File: src/rtl/bram_port_arbiter_pkg.sv
// bram_port_arbiter_pkg: state/owner encodings and defaults shared by the BRAM port arbiter
package bram_port_arbiter_pkg;
  typedef enum logic [1:0] {
    S_IDLE    = 2'd0,
    S_ISSUE   = 2'd1,
    S_WAIT    = 2'd2,
    S_RELEASE = 2'd3
  } state_t;
  localparam logic [1:0] OWN_NONE = 2'd0;
  localparam logic [1:0] OWN_RD   = 2'd1;
  localparam logic [1:0] OWN_WR   = 2'd2;
  localparam int LOCK_MAX_DEF = 16;
  localparam logic [15:0] TIMEOUT_LIMIT = 16'd4095;
endpackage

File: src/rtl/bram_port_arbiter_rr_arb2.sv
// rr_arb2: two-way round-robin grant; one-hot o_gnt matches the OWN_RD/OWN_WR codes
module rr_arb2 (
  input  logic       i_clk,
  input  logic       i_rst,
  input  logic [1:0] i_req,
  input  logic       i_take,
  input  logic       i_force,
  input  logic       i_force_ptr,
  output logic [1:0] o_gnt
);
  logic ptr;
  assign o_gnt = &i_req ? {ptr, ~ptr} : i_req;
  always_ff @(posedge i_clk or posedge i_rst)
    if (i_rst) ptr <= 1'b0;
    else ptr <= i_force ? i_force_ptr : (i_take && &i_req) ? ~ptr : ptr;
endmodule

File: src/rtl/bram_port_arbiter.sv
// bram_port_arbiter: shares one BRAM word port between row reader and writer; BRAM_ARB_TIMEOUT_EN adds a WAIT watchdog and o_timeout
module bram_port_arbiter import bram_port_arbiter_pkg::*; #(
  parameter int ADDR_W   = 13,
  parameter int DATA_W   = 32,
  parameter int LOCK_MAX = LOCK_MAX_DEF
) (
  input  logic              i_clk,
  input  logic              i_rst,
  input  logic              i_rd_trig,
  input  logic              i_rd_lock,
  input  logic [ADDR_W-1:0] i_rd_addr,
  output logic [DATA_W-1:0] o_rd_data,
  output logic              o_rd_done,
  input  logic              i_wr_trig,
  input  logic              i_wr_lock,
  input  logic [ADDR_W-1:0] i_wr_addr,
  input  logic [DATA_W-1:0] i_wr_data,
  output logic              o_wr_done,
  output logic              o_bram_trig,
  output logic              o_bram_we,
  output logic [ADDR_W-1:0] o_bram_addr,
  output logic [DATA_W-1:0] o_bram_wdata,
  input  logic [DATA_W-1:0] i_bram_rdata,
  input  logic              i_bram_done,
`ifdef BRAM_ARB_TIMEOUT_EN
  output logic              o_timeout,
`endif
  output logic [1:0]        o_owner
);
  localparam int CW = $clog2(LOCK_MAX + 1);
  localparam logic [CW-1:0] LOCK_LIM = CW'(LOCK_MAX);
  state_t state, nxt;
  logic [1:0] own, gnt, gap;
  logic [CW-1:0] cnt;
  logic done_q, rise, own_trig, own_lock, take, rel, force_rr, arm, armed;
`ifdef BRAM_ARB_TIMEOUT_EN
  logic [15:0] wd;
  logic abort;
`endif
  assign rise = i_bram_done & ~done_q;
  assign own_trig = own == OWN_WR ? i_wr_trig : i_rd_trig;
  assign own_lock = own == OWN_WR ? i_wr_lock : i_rd_lock;
  rr_arb2 u_rr (
    .i_clk(i_clk), .i_rst(i_rst), .i_req({i_wr_trig, i_rd_trig}), .i_take(take),
    .i_force(force_rr), .i_force_ptr(own == OWN_RD), .o_gnt(gnt)
  );
  always_comb begin
    nxt = state;
    take = 1'b0;
    rel = 1'b0;
    force_rr = 1'b0;
    arm = 1'b0;
`ifdef BRAM_ARB_TIMEOUT_EN
    abort = 1'b0;
`endif
    case (state)
      S_IDLE: if (i_rd_trig || i_wr_trig) begin
        nxt = S_ISSUE;
        take = 1'b1;
      end
      S_ISSUE: nxt = S_WAIT;
      S_WAIT: begin
        if (rise) nxt = S_RELEASE;
`ifdef BRAM_ARB_TIMEOUT_EN
        else if (wd == TIMEOUT_LIMIT) begin
          nxt = S_IDLE;
          abort = 1'b1;
        end
`endif
      end
      S_RELEASE: begin
        // armed: locked owner dropped trig and has a short window to re-raise it
        if (armed) begin
          if (own_trig) nxt = S_ISSUE;
          else if (&gap) begin
            nxt = S_IDLE;
            rel = 1'b1;
          end
        end else if (!i_bram_done && (!own_trig || !own_lock)) begin
          if (own_lock && cnt < LOCK_LIM) arm = 1'b1;
          else begin
            nxt = S_IDLE;
            rel = 1'b1;
            force_rr = cnt >= LOCK_LIM;
          end
        end
      end
    endcase
  end
  always_ff @(posedge i_clk or posedge i_rst)
    if (i_rst) begin
      state <= S_IDLE;
      own <= OWN_NONE;
      cnt <= '0;
      gap <= '0;
      armed <= 1'b0;
      done_q <= 1'b0;
      o_rd_data <= '0;
      o_rd_done <= 1'b0;
      o_wr_done <= 1'b0;
      o_bram_trig <= 1'b0;
      o_bram_we <= 1'b0;
      o_bram_addr <= '0;
      o_bram_wdata <= '0;
      o_owner <= OWN_NONE;
`ifdef BRAM_ARB_TIMEOUT_EN
      wd <= '0;
      o_timeout <= 1'b0;
`endif
    end else begin
      state <= nxt;
      done_q <= i_bram_done;
      o_rd_done <= 1'b0;
      o_wr_done <= 1'b0;
      armed <= nxt == S_RELEASE && (armed || arm);
      gap <= armed && nxt == S_RELEASE ? gap + 1'b1 : '0;
      if (take) own <= gnt;
      if (state == S_ISSUE) begin
        o_bram_trig <= 1'b1;
        o_bram_we <= own == OWN_WR;
        o_bram_addr <= own == OWN_WR ? i_wr_addr : i_rd_addr;
        o_bram_wdata <= i_wr_data;
        o_owner <= own;
      end
      if (state == S_WAIT && rise) begin
        o_bram_trig <= 1'b0;
        o_rd_done <= own == OWN_RD;
        o_wr_done <= own == OWN_WR;
        cnt <= cnt + 1'b1;
        if (own == OWN_RD) o_rd_data <= i_bram_rdata;
      end
      if (rel) begin
        cnt <= '0;
        own <= OWN_NONE;
        o_owner <= OWN_NONE;
      end
`ifdef BRAM_ARB_TIMEOUT_EN
      o_timeout <= abort;
      wd <= state == S_WAIT ? wd + 1'b1 : '0;
      if (abort) begin
        o_bram_trig <= 1'b0;
        o_rd_done <= own == OWN_RD;
        o_wr_done <= own == OWN_WR;
        if (own == OWN_RD) o_rd_data <= '0;
        cnt <= '0;
        own <= OWN_NONE;
        o_owner <= OWN_NONE;
      end
`endif
    end
endmodule

File: config.mk
export PLATFORM = ihp-sg13g2
export DESIGN_NAME = bram_port_arbiter
export DESIGN_NICKNAME = d
export VERILOG_FILES = /design/src/rtl/bram_port_arbiter_pkg.sv /design/src/rtl/bram_port_arbiter_rr_arb2.sv /design/src/rtl/bram_port_arbiter.sv
export SDC_FILE = /design/constraint.sdc
export NUM_CORES = 1
export LEC_CHECK = 0
export BUFFER_PORTS_ARGS = -buffer_cell sg13g2_buf_2
export CAP_MARGIN = 20
export CORE_MARGIN = 20
export CORE_UTILIZATION = 40
export CTS_BUF_LIST = sg13g2_buf_4 sg13g2_buf_8 sg13g2_buf_16
export CTS_CLUSTER_SIZE = 6
export DETAILED_ROUTE_END_ITERATION = 8
export PLACE_DENSITY_LB_ADDON = 0.05
export SYNTH_ARGS = -nofsm -noshare
export SYNTH_HDL_FRONTEND = slang
export SYNTH_SLANG_ARGS = --single-unit
File: constraint.sdc
create_clock -name i_clk -period 3.01 [get_ports i_clk]
set_input_delay 0.1505 -clock i_clk [delete_from_list [all_inputs] [get_ports i_clk]]
set_output_delay 0.1505 -clock i_clk [all_outputs]
set_load 0.005 [all_outputs]
File: ihp-sg13g2_excerpts/config.mk
# Some lines of ihp-sg13g2/config.mk
# The design's config.mk overrides what is set with ?=.
export DONT_USE_CELLS += \
sg13g2_lgcp_1 \
sg13g2_sighold \
sg13g2_slgcp_1 \
sg13g2_dfrbp_2
export IO_PLACER_V ?= Metal2
export IO_PLACER_H ?= Metal3
export MIN_ROUTING_LAYER    ?= Metal2
export MAX_ROUTING_LAYER    ?= Metal5
File: ihp-sg13g2_excerpts/tech.lef
# Some lines of ihp-sg13g2/lef/sg13g2_tech.lef
LAYER Metal2
  TYPE ROUTING ;
  DIRECTION VERTICAL ;
  PITCH 0.48 ;
  WIDTH 0.20 ;
END Metal2
LAYER Metal3
  TYPE ROUTING ;
  DIRECTION HORIZONTAL ;
  PITCH 0.42 ;
  WIDTH 0.20 ;
END Metal3
LAYER Metal4
  TYPE ROUTING ;
  DIRECTION VERTICAL ;
  PITCH 0.48 ;
  WIDTH 0.20 ;
END Metal4
LAYER Metal5
  TYPE ROUTING ;
  DIRECTION HORIZONTAL ;
  PITCH 0.42 ;
  WIDTH 0.20 ;
END Metal5
# Some lines of ihp-sg13g2/lef/sg13g2_stdcell.lef
SITE CoreSite
  CLASS CORE ;
  SIZE 0.48 BY 3.78 ;
END CoreSite
File: ihp-sg13g2_excerpts/setRC.tcl
# Some lines of ihp-sg13g2/setRC.tcl
# kohm/um and pF/um, for estimates until the routed wires are extracted.
set_layer_rc -layer Metal2 -resistance 2.53519E-03 -capacitance 1.69121E-04
set_layer_rc -layer Metal3 -resistance 1.54329E-03 -capacitance 1.82832E-04
set_layer_rc -layer Metal4 -resistance 6.31424E-04 -capacitance 1.66454E-04
set_layer_rc -layer Metal5 -resistance 6.84051E-04 -capacitance 8.57431E-05
set_wire_rc -signal -resistance 2.07259E-03 -capacitance 1.73072E-04
set_wire_rc -clock -resistance 2.48603E-03 -capacitance 1.44812E-04
File: ihp-sg13g2_excerpts/cells.lib
/* Parts of the Liberty data used for synthesis and timing (excerpt, values as in the source). It
   holds, for a selection of cell families, the type with the most instances after synthesis. It
   also covers part of the worst setup path after layout. Some of that path's arcs have their delay
   table, with only the index points near the path's slews and loads. Of an arc's conditions, only
   those that set its delay on the path are kept. The other tables are samples, cut to their first
   index points. Other cells, attributes and tables are omitted. */
/* ihp-sg13g2/lib/sg13g2_stdcell_typ_1p20V_25C.lib */
library (sg13g2_stdcell_typ_1p20V_25C) {
  delay_model : table_lookup;
  capacitive_load_unit (1,pf);
  leakage_power_unit : "1pW";
  time_unit : "1ns";
  voltage_unit : "1V";
  nom_temperature : 25;
  nom_voltage : 1.2;
  operating_conditions (sg13g2_stdcell_typ_1p20V_25C) {
    process : 1;
    temperature : 25;
    voltage : 1.2;
  }
  power_lut_template (POWER_7x7ds1) {
    variable_1 : input_transition_time;
    variable_2 : total_output_net_capacitance;
  }
  lu_table_template (TIMING_DELAY_7x7ds1) {
    variable_1 : input_net_transition;
    variable_2 : total_output_net_capacitance;
  }
  power_lut_template (passive_POWER_7x1ds1) {
    variable_1 : input_transition_time;
  }
  cell (sg13g2_a21o_1) {
    area : 12.7008;
    pin (X) {
      direction : "output";
      function : "((A1*A2)+B1)";
      timing () {
        related_pin : "A2";
        timing_sense : positive_unate;
        timing_type : combinational;
        when : "!B1";
        cell_rise (TIMING_DELAY_7x7ds1) {
          index_1 ("0.0966, 0.174, 0.3294");
          index_2 ("0.0234, 0.039");
          values ( \
            "0.188922, 0.232824", \
            "0.214277, 0.258252", \
            "0.252846, 0.296815" \
          );
        }
      }
    }
    pin (A1) {
      direction : "input";
      capacitance : 0.00271758;
    }
    pin (A2) {
      direction : "input";
      capacitance : 0.00280734;
    }
    pin (B1) {
      direction : "input";
      capacitance : 0.00263163;
    }
  }
  cell (sg13g2_dfrbpq_1) {
    area : 48.9888;
    cell_leakage_power : 510.516;
    pin (Q) {
      direction : "output";
      function : "IQ";
      timing () {
        related_pin : "CLK";
        timing_sense : non_unate;
        timing_type : rising_edge;
        cell_fall (TIMING_DELAY_7x7ds1) {
          index_1 ("0.0186, 0.0966, 0.174");
          index_2 ("0.001, 0.0234");
          values ( \
            "0.154285, 0.209118", \
            "0.191894, 0.246853", \
            "0.217177, 0.272107" \
          );
        }
      }
    }
    pin (CLK) {
      direction : "input";
      capacitance : 0.00276968;
      internal_power () {
        rise_power (passive_POWER_7x1ds1) {
          index_1 ("0.0186, 0.0966");
          values ( \
            "0.0110468, 0.0106605" \
          );
        }
      }
    }
    pin (D) {
      direction : "input";
      capacitance : 0.00141962;
    }
    pin (RESET_B) {
      direction : "input";
      capacitance : 0.00508666;
    }
    ff (IQ,IQN) {
      clear : "RESET_B'";
      clocked_on : "CLK";
      next_state : "D";
    }
  }
  cell (sg13g2_dlygate4sd3_1) {
    area : 16.3296;
    pin (X) {
      direction : "output";
      function : "A";
      timing () {
        related_pin : "A";
        timing_sense : positive_unate;
        timing_type : combinational;
        cell_fall (TIMING_DELAY_7x7ds1) {
          index_1 ("0.0186, 0.0966");
          index_2 ("0.001, 0.0234, 0.039");
          values ( \
            "0.35893, 0.437052, 0.476526", \
            "0.402075, 0.480173, 0.51913" \
          );
        }
      }
    }
    pin (A) {
      direction : "input";
      capacitance : 0.00150175;
    }
  }
  cell (sg13g2_mux2_1) {
    area : 18.144;
    cell_leakage_power : 246.339;
    pin (X) {
      direction : "output";
      function : "(!S*A0)+(S*A1)";
      internal_power () {
        related_pin : "S";
        rise_power (POWER_7x7ds1) {
          index_1 ("0.0186, 0.0966");
          index_2 ("0.001, 0.0234, 0.039");
          values ( \
            "0.00907677, 0.00945737, 0.00948487", \
            "0.00898543, 0.00934673, 0.00940513" \
          );
        }
      }
    }
    pin (A0) {
      direction : "input";
      capacitance : 0.00278055;
    }
    pin (A1) {
      direction : "input";
      capacitance : 0.00288461;
    }
    pin (S) {
      direction : "input";
      capacitance : 0.00505031;
    }
  }
  cell (sg13g2_nand2b_1) {
    area : 9.072;
    pin (Y) {
      direction : "output";
      function : "!(!A_N*B)";
      timing () {
        related_pin : "A_N";
        timing_sense : positive_unate;
        timing_type : combinational;
        cell_fall (TIMING_DELAY_7x7ds1) {
          index_1 ("0.0186, 0.0966");
          index_2 ("0.039, 0.0648");
          values ( \
            "0.222765, 0.32854", \
            "0.25572, 0.361616" \
          );
        }
      }
    }
    pin (A_N) {
      direction : "input";
      capacitance : 0.00224218;
    }
    pin (B) {
      direction : "input";
      capacitance : 0.00302537;
    }
  }
  cell (sg13g2_nor2_1) {
    area : 7.2576;
    cell_leakage_power : 82.9235;
    pin (Y) {
      direction : "output";
      function : "!(A+B)";
    }
    pin (A) {
      direction : "input";
      capacitance : 0.00304068;
    }
    pin (B) {
      direction : "input";
      capacitance : 0.00291906;
    }
  }
  cell (sg13g2_nor3_1) {
    area : 9.072;
    pin (Y) {
      direction : "output";
      function : "!(A+B+C)";
      timing () {
        related_pin : "B";
        timing_sense : negative_unate;
        timing_type : combinational;
        cell_rise (TIMING_DELAY_7x7ds1) {
          index_1 ("0.0186, 0.0966");
          index_2 ("0.001, 0.0234, 0.039");
          values ( \
            "0.0713288, 0.270165, 0.406929", \
            "0.0964829, 0.298894, 0.436026" \
          );
        }
      }
    }
    pin (A) {
      direction : "input";
      capacitance : 0.00301098;
    }
    pin (B) {
      direction : "input";
      capacitance : 0.00302226;
    }
    pin (C) {
      direction : "input";
      capacitance : 0.00289876;
    }
  }
}
==> Cells and area after synthesis, for the excerpt's cell types <==
{ "synth_cell_usage": {"columns": ["cell", "count", "total_area_um2"], "rows": [
  ["dfrbpq_1", 97, 4751.9],
  ["mux2_1", 91, 1651.1],
  ["nor2_1", 13, 94.3],
  ["nand2b_1", 3, 27.2],
  ["nor3_1", 3, 27.2],
  ["a21o_1", 1, 12.7],
  ["other types (24)", 74, 867.2],
  ["all cells", 282, 7431.7]
]} }

==> Slew, load and delay along the final worst setup path <==
Loads are pin plus wire capacitance. Wire resistance can move a delay away from a plain table lookup.
{ "layout_launch": {"path_kind": "reg-to-reg", "launch_clock_arrival_ns": 0.4495} }
{ "layout_path_arcs": {"columns": ["cell", "pins", "edge_in_out", "input_wire_delay_ns", "input_transition_ns", "load_pF", "cell_delay_ns", "t_out_ns"], "rows": [
  ["dfrbpq_1", "CLK to Q", "rise to fall", 0.0000, 0.0359, 0.0234, 0.2172, 0.6667],
  ["nand2b_1", "A_N to Y", "fall to fall", 0.0001, 0.0776, 0.0565, 0.3186, 0.9853],
  ["mux2_1", "S to X", "fall to fall", 0.0014, 0.3261, 0.0137, 0.2339, 1.2205],
  ["nor3_1", "B to Y", "fall to rise", 0.0001, 0.0653, 0.0078, 0.1474, 1.3680],
  ["a21o_1", "A2 to X", "rise to rise", 0.0001, 0.1352, 0.0352, 0.2342, 1.6024],
  ["nor3_1", "A to Y", "rise to fall", 0.0007, 0.1508, 0.0024, 0.0770, 1.6800],
  ["dlygate4sd3_1", "A to X", "fall to fall", 0.0000, 0.0485, 0.0018, 0.3782, 2.0583]
]} }
{ "layout_path_end": {"arrival_time_ns": 2.0583, "required_time_ns": 3.3461, "setup_slack_ns": 1.2878} }

==> summary.md <==
| Metric | Value |
|---|---|
| Ys flop type | `dfrbpq_1` |
| Slowest stage cell, crit path | `dlygate4sd3_1` |
| Fillcell total | `838` |
| Status | `complete, but fails checks` |
| Reg-to-reg slack, setup | `1.29 ns` |
| DP HPWL | `12900 µm` |
| Cell family with most CP delay | `simple AND/OR/NAND/NOR gates` |
| NumNets Final | `687` |
| Worst-margin pin slew | `0.326 ns` |
| FF-to-FF path depth | `6` |
| Post-route DRC | `0` |
| Relative slew slack | `87.0%` |
| Number of max-cap violations | `0` |
| CTS tree | `done` |
| Leakage Power | `525 nW` |
| Number of placement rows | `35` |
| CTS Buf Count | `17` |
| Setup Buffers After CTS | `0` |
| DIE AREA | `31100 µm²` |
| Sequential area share after synthesis | `63.9%` |
| Die height | `176 µm` |
| Final setup vio count | `0` |
| Wire length on Metal3 | `7840 µm` |
| Fin Setup TNS | `0 ns` |
| Number of global-route vias before repair | `3632` |
| Synth unique cells | `30` |
| Global-route wire length before repair | `26700 µm` |
| Post-route cell area | `11400 µm²` |
| Failing checks | `fanout limit` |
| Crit path DAT | `2.06 ns` |
| Largest net degree at the start of global routing | `17` |
| GRT Residual Overflow | `0` |
| DR top layer | `Metal4` |
| Worst path bufs/invs | `1` |
| Synth Cell Area | `7430 µm²` |
| Fmax | `581 MHz` |
| CTS Buffer Depth | `2` |
| Hold crit path type | `in -> async` |
| Global placer's final weighted congestion | `0.569` |
| Power density over the cells | `458 nW/µm²` |
| Detailed-route via count | `3234` |
| CP max FO | `8` |
| Critical path required time | `3.35 ns` |
| Core Area | `18000 µm²` |
| H-tree levels | `4` |
| Setup crit start kind | `flop` |
| Clk sinks | `97` |
| Syn avg cell area | `26.4 µm²` |
| N_diodes | `0` |
| Dpl cells | `477` |
| Synth area leaders | `dfrbpq_1 (64%), mux2_1 (22%), buf_16 (1.8%), nor2_1 (1.3%), nand2_1 (0.88%)` |
| Most frequent CP cell | `nor3_1` |
| Reg clk slew, reported paths | `0.04 ns` |
| Cell Area, Placed | `9030 µm²` |
| Detail Route Antenna Nets | `0` |
| Syn Nets | `379` |
| Starting Density | `41.4%` |
| Share of layout cells above drive strength 1 | `33.8%` |
| Initial antenna violation count | `0` |
| Max-fanout violation count | `1` |
| Ys Warns | `1` |
| GRT Total Usage | `7.79%` |
| Gate Count Post-Synth | `282` |
| Peak VDD IR | `0.00437 V` |
| Biggest cell delay along the critical path | `0.38 ns` |
| Vias/cell | `5.36` |
| Synth area leader | `dfrbpq_1` |
| Die width | `176 µm` |
| Post-synth top area share | `63.9%` |
| Worst-skew pair later-pin latency | `0.46 ns` |
| Metal2 wire length | `9870 µm` |
| Critical path, cell by cell | `nand2b_1 > mux2_1 > nor3_1 > a21o_1 > nor3_1 > dlygate4sd3_1` |
| Io pins | `180` |
| Yosys reg bits | `97` |
| Tapcells | `0` |
| CTS root buffer | `buf_4` |
| RSZ-0062 raised after global routing | `false` |
| Max Slew Vio Count | `0` |
| Number of I/O port buffers | `179` |
| Reg2reg end | `own[1]$_DFFE_PP0P_` |
| Post-layout minimum cycle time | `1.72 ns` |
| WL Metal4 | `143 µm` |
| Worst r2r src | `own[0]$_DFFE_PP0P_` |
| CP endpoint kind | `flop` |
| Hold Vio Cnt, Final | `0` |
| DRT Pass-1 Iters | `4` |
| WS Path Type | `reg -> reg` |
| Non-Filler Instances | `603` |
| Skew final | `0.0100 ns` |
| First DRT Iteration DRCs | `134` |
| Final wirelength | `17800 µm` |
| Synthesis-to-finish area growth | `53.2%` |
| WL/cell | `29.6 µm` |
| Fin crit share | `57.2%` |
## how the worst max path moves through the flow
stage | start | endpoint | depth (start not counted)
finish | own[0]$_DFFE_PP0P_ | own[1]$_DFFE_PP0P_ | 6
global route | own[1]$_DFFE_PP0P_ | own[1]$_DFFE_PP0P_ | 6
CTS | own[0]$_DFFE_PP0P_ | own[1]$_DFFE_PP0P_ | 6
detailed placement | state[1]$_DFF_PP0_ | o_rd_data[29]$_DFFE_PP0P_ | 6
global placement | state[1]$_DFF_PP0_ | o_rd_data[29]$_DFFE_PP0P_ | 6
floorplan | i_rst | armed$_DFF_PP0_ | 1
## worst reg2reg max path, stage by stage (launching register included)
cell           delay, ns
dfrbpq_1            0.22
nand2b_1            0.32
mux2_1              0.24
nor3_1              0.15
a21o_1              0.23
nor3_1              0.08
dlygate4sd3_1       0.38
## flip-flops by register name (all words and copies together), names as in the netlist
register	cells
o_bram_we	1
u_rr.ptr	1
o_rd_done	1
armed	1
o_bram_wdata	32
state	2
done_q	1
own	2
gap	2
o_wr_done	1
o_bram_addr	13
cnt	5
o_rd_data	32
o_owner	2
o_bram_trig	1
## layout by cell type, fill, tap and decap left out, types with 4 or more instances in the layout
cell           Yosys  routed
a21oi_1            6       6
and2_1             5       5
buf_1              6      28
buf_16             3      16
buf_2              1     179
dfrbpq_1          97      97
dlygate4sd3_1      0      94
inv_1              3      18
mux2_1            91      91
nand2_1            9       9
nand3_1            4       4
nor2_1            13      13
nor2b_1            6       6
o21ai_1            6       6
xor2_1             4       4
## Yosys cell counts, types with 3 or more instances
cell type and number:
dfrbpq_1 97, mux2_1 91, nor2_1 13, nand2_1 9
a21oi_1 6, buf_1 6, nor2b_1 6, o21ai_1 6
and2_1 5, nand3_1 4, xor2_1 4, buf_16 3
inv_1 3, mux2_2 3, nand2b_1 3, nor3_1 3
xnor2_1 3
## metrics by stage
stage / setup WS, ns / power, W / util, % / hold WS, ns
2_1_floorplan: 0.980 / 0.00332 / - / 0.183
3_3_place_gp: 1.49 / 0.00391 / 50.3 / 0.268
3_5_place_dp: 1.45 / 0.00391 / 50.3 / 0.273
4_1_cts: 1.26 / 0.00527 / 63.4 / 0.0689
5_1_grt: 1.14 / 0.00548 / 63.4 / 0.0957
6_report: 1.29 / 0.00522 / 63.4 / 0.0569
## metal layers
metal / up-vias / track usage, %
Metal1: 1700 / -
Metal2: 1508 / 20.2
Metal3: 26 / 11.9
Metal4: 0 / 0
Metal5: - / 0
## kinds of logic after synthesis
logic type	after synthesis	share of synthesized area, %
multiplexers	94	23.0
flip-flops	97	63.9
XOR/XNOR	7	1.37
AO/OA/AOI/OAI	16	2.12
AND/OR/NAND/NOR	52	6.18
buffers and inverters	16	3.37
## cell type report
cell class              instances  area, µm²  area share (%)
flip-flops and latches         97       4750            41.7
repair buffers                301       3360            29.5
multi-input cells             169       2430            21.3
clock buffers                  17        740            6.50
clock inverters                15       81.6           0.717
inverters                       4       23.6           0.207
## report_power, final
part	switching [W]	internal [W]
logic	0.000442	0.000809
registers	0.000212	0.00254
clock network	0.000388	0.000826
## timing repair
item / in CTS / in global routing
hold buffers: 94 / 0
endpoints found under the hold margin: 82 / 0
resized for setup: 0 / 0
Note: power is estimated with default switching activity, not from simulation.
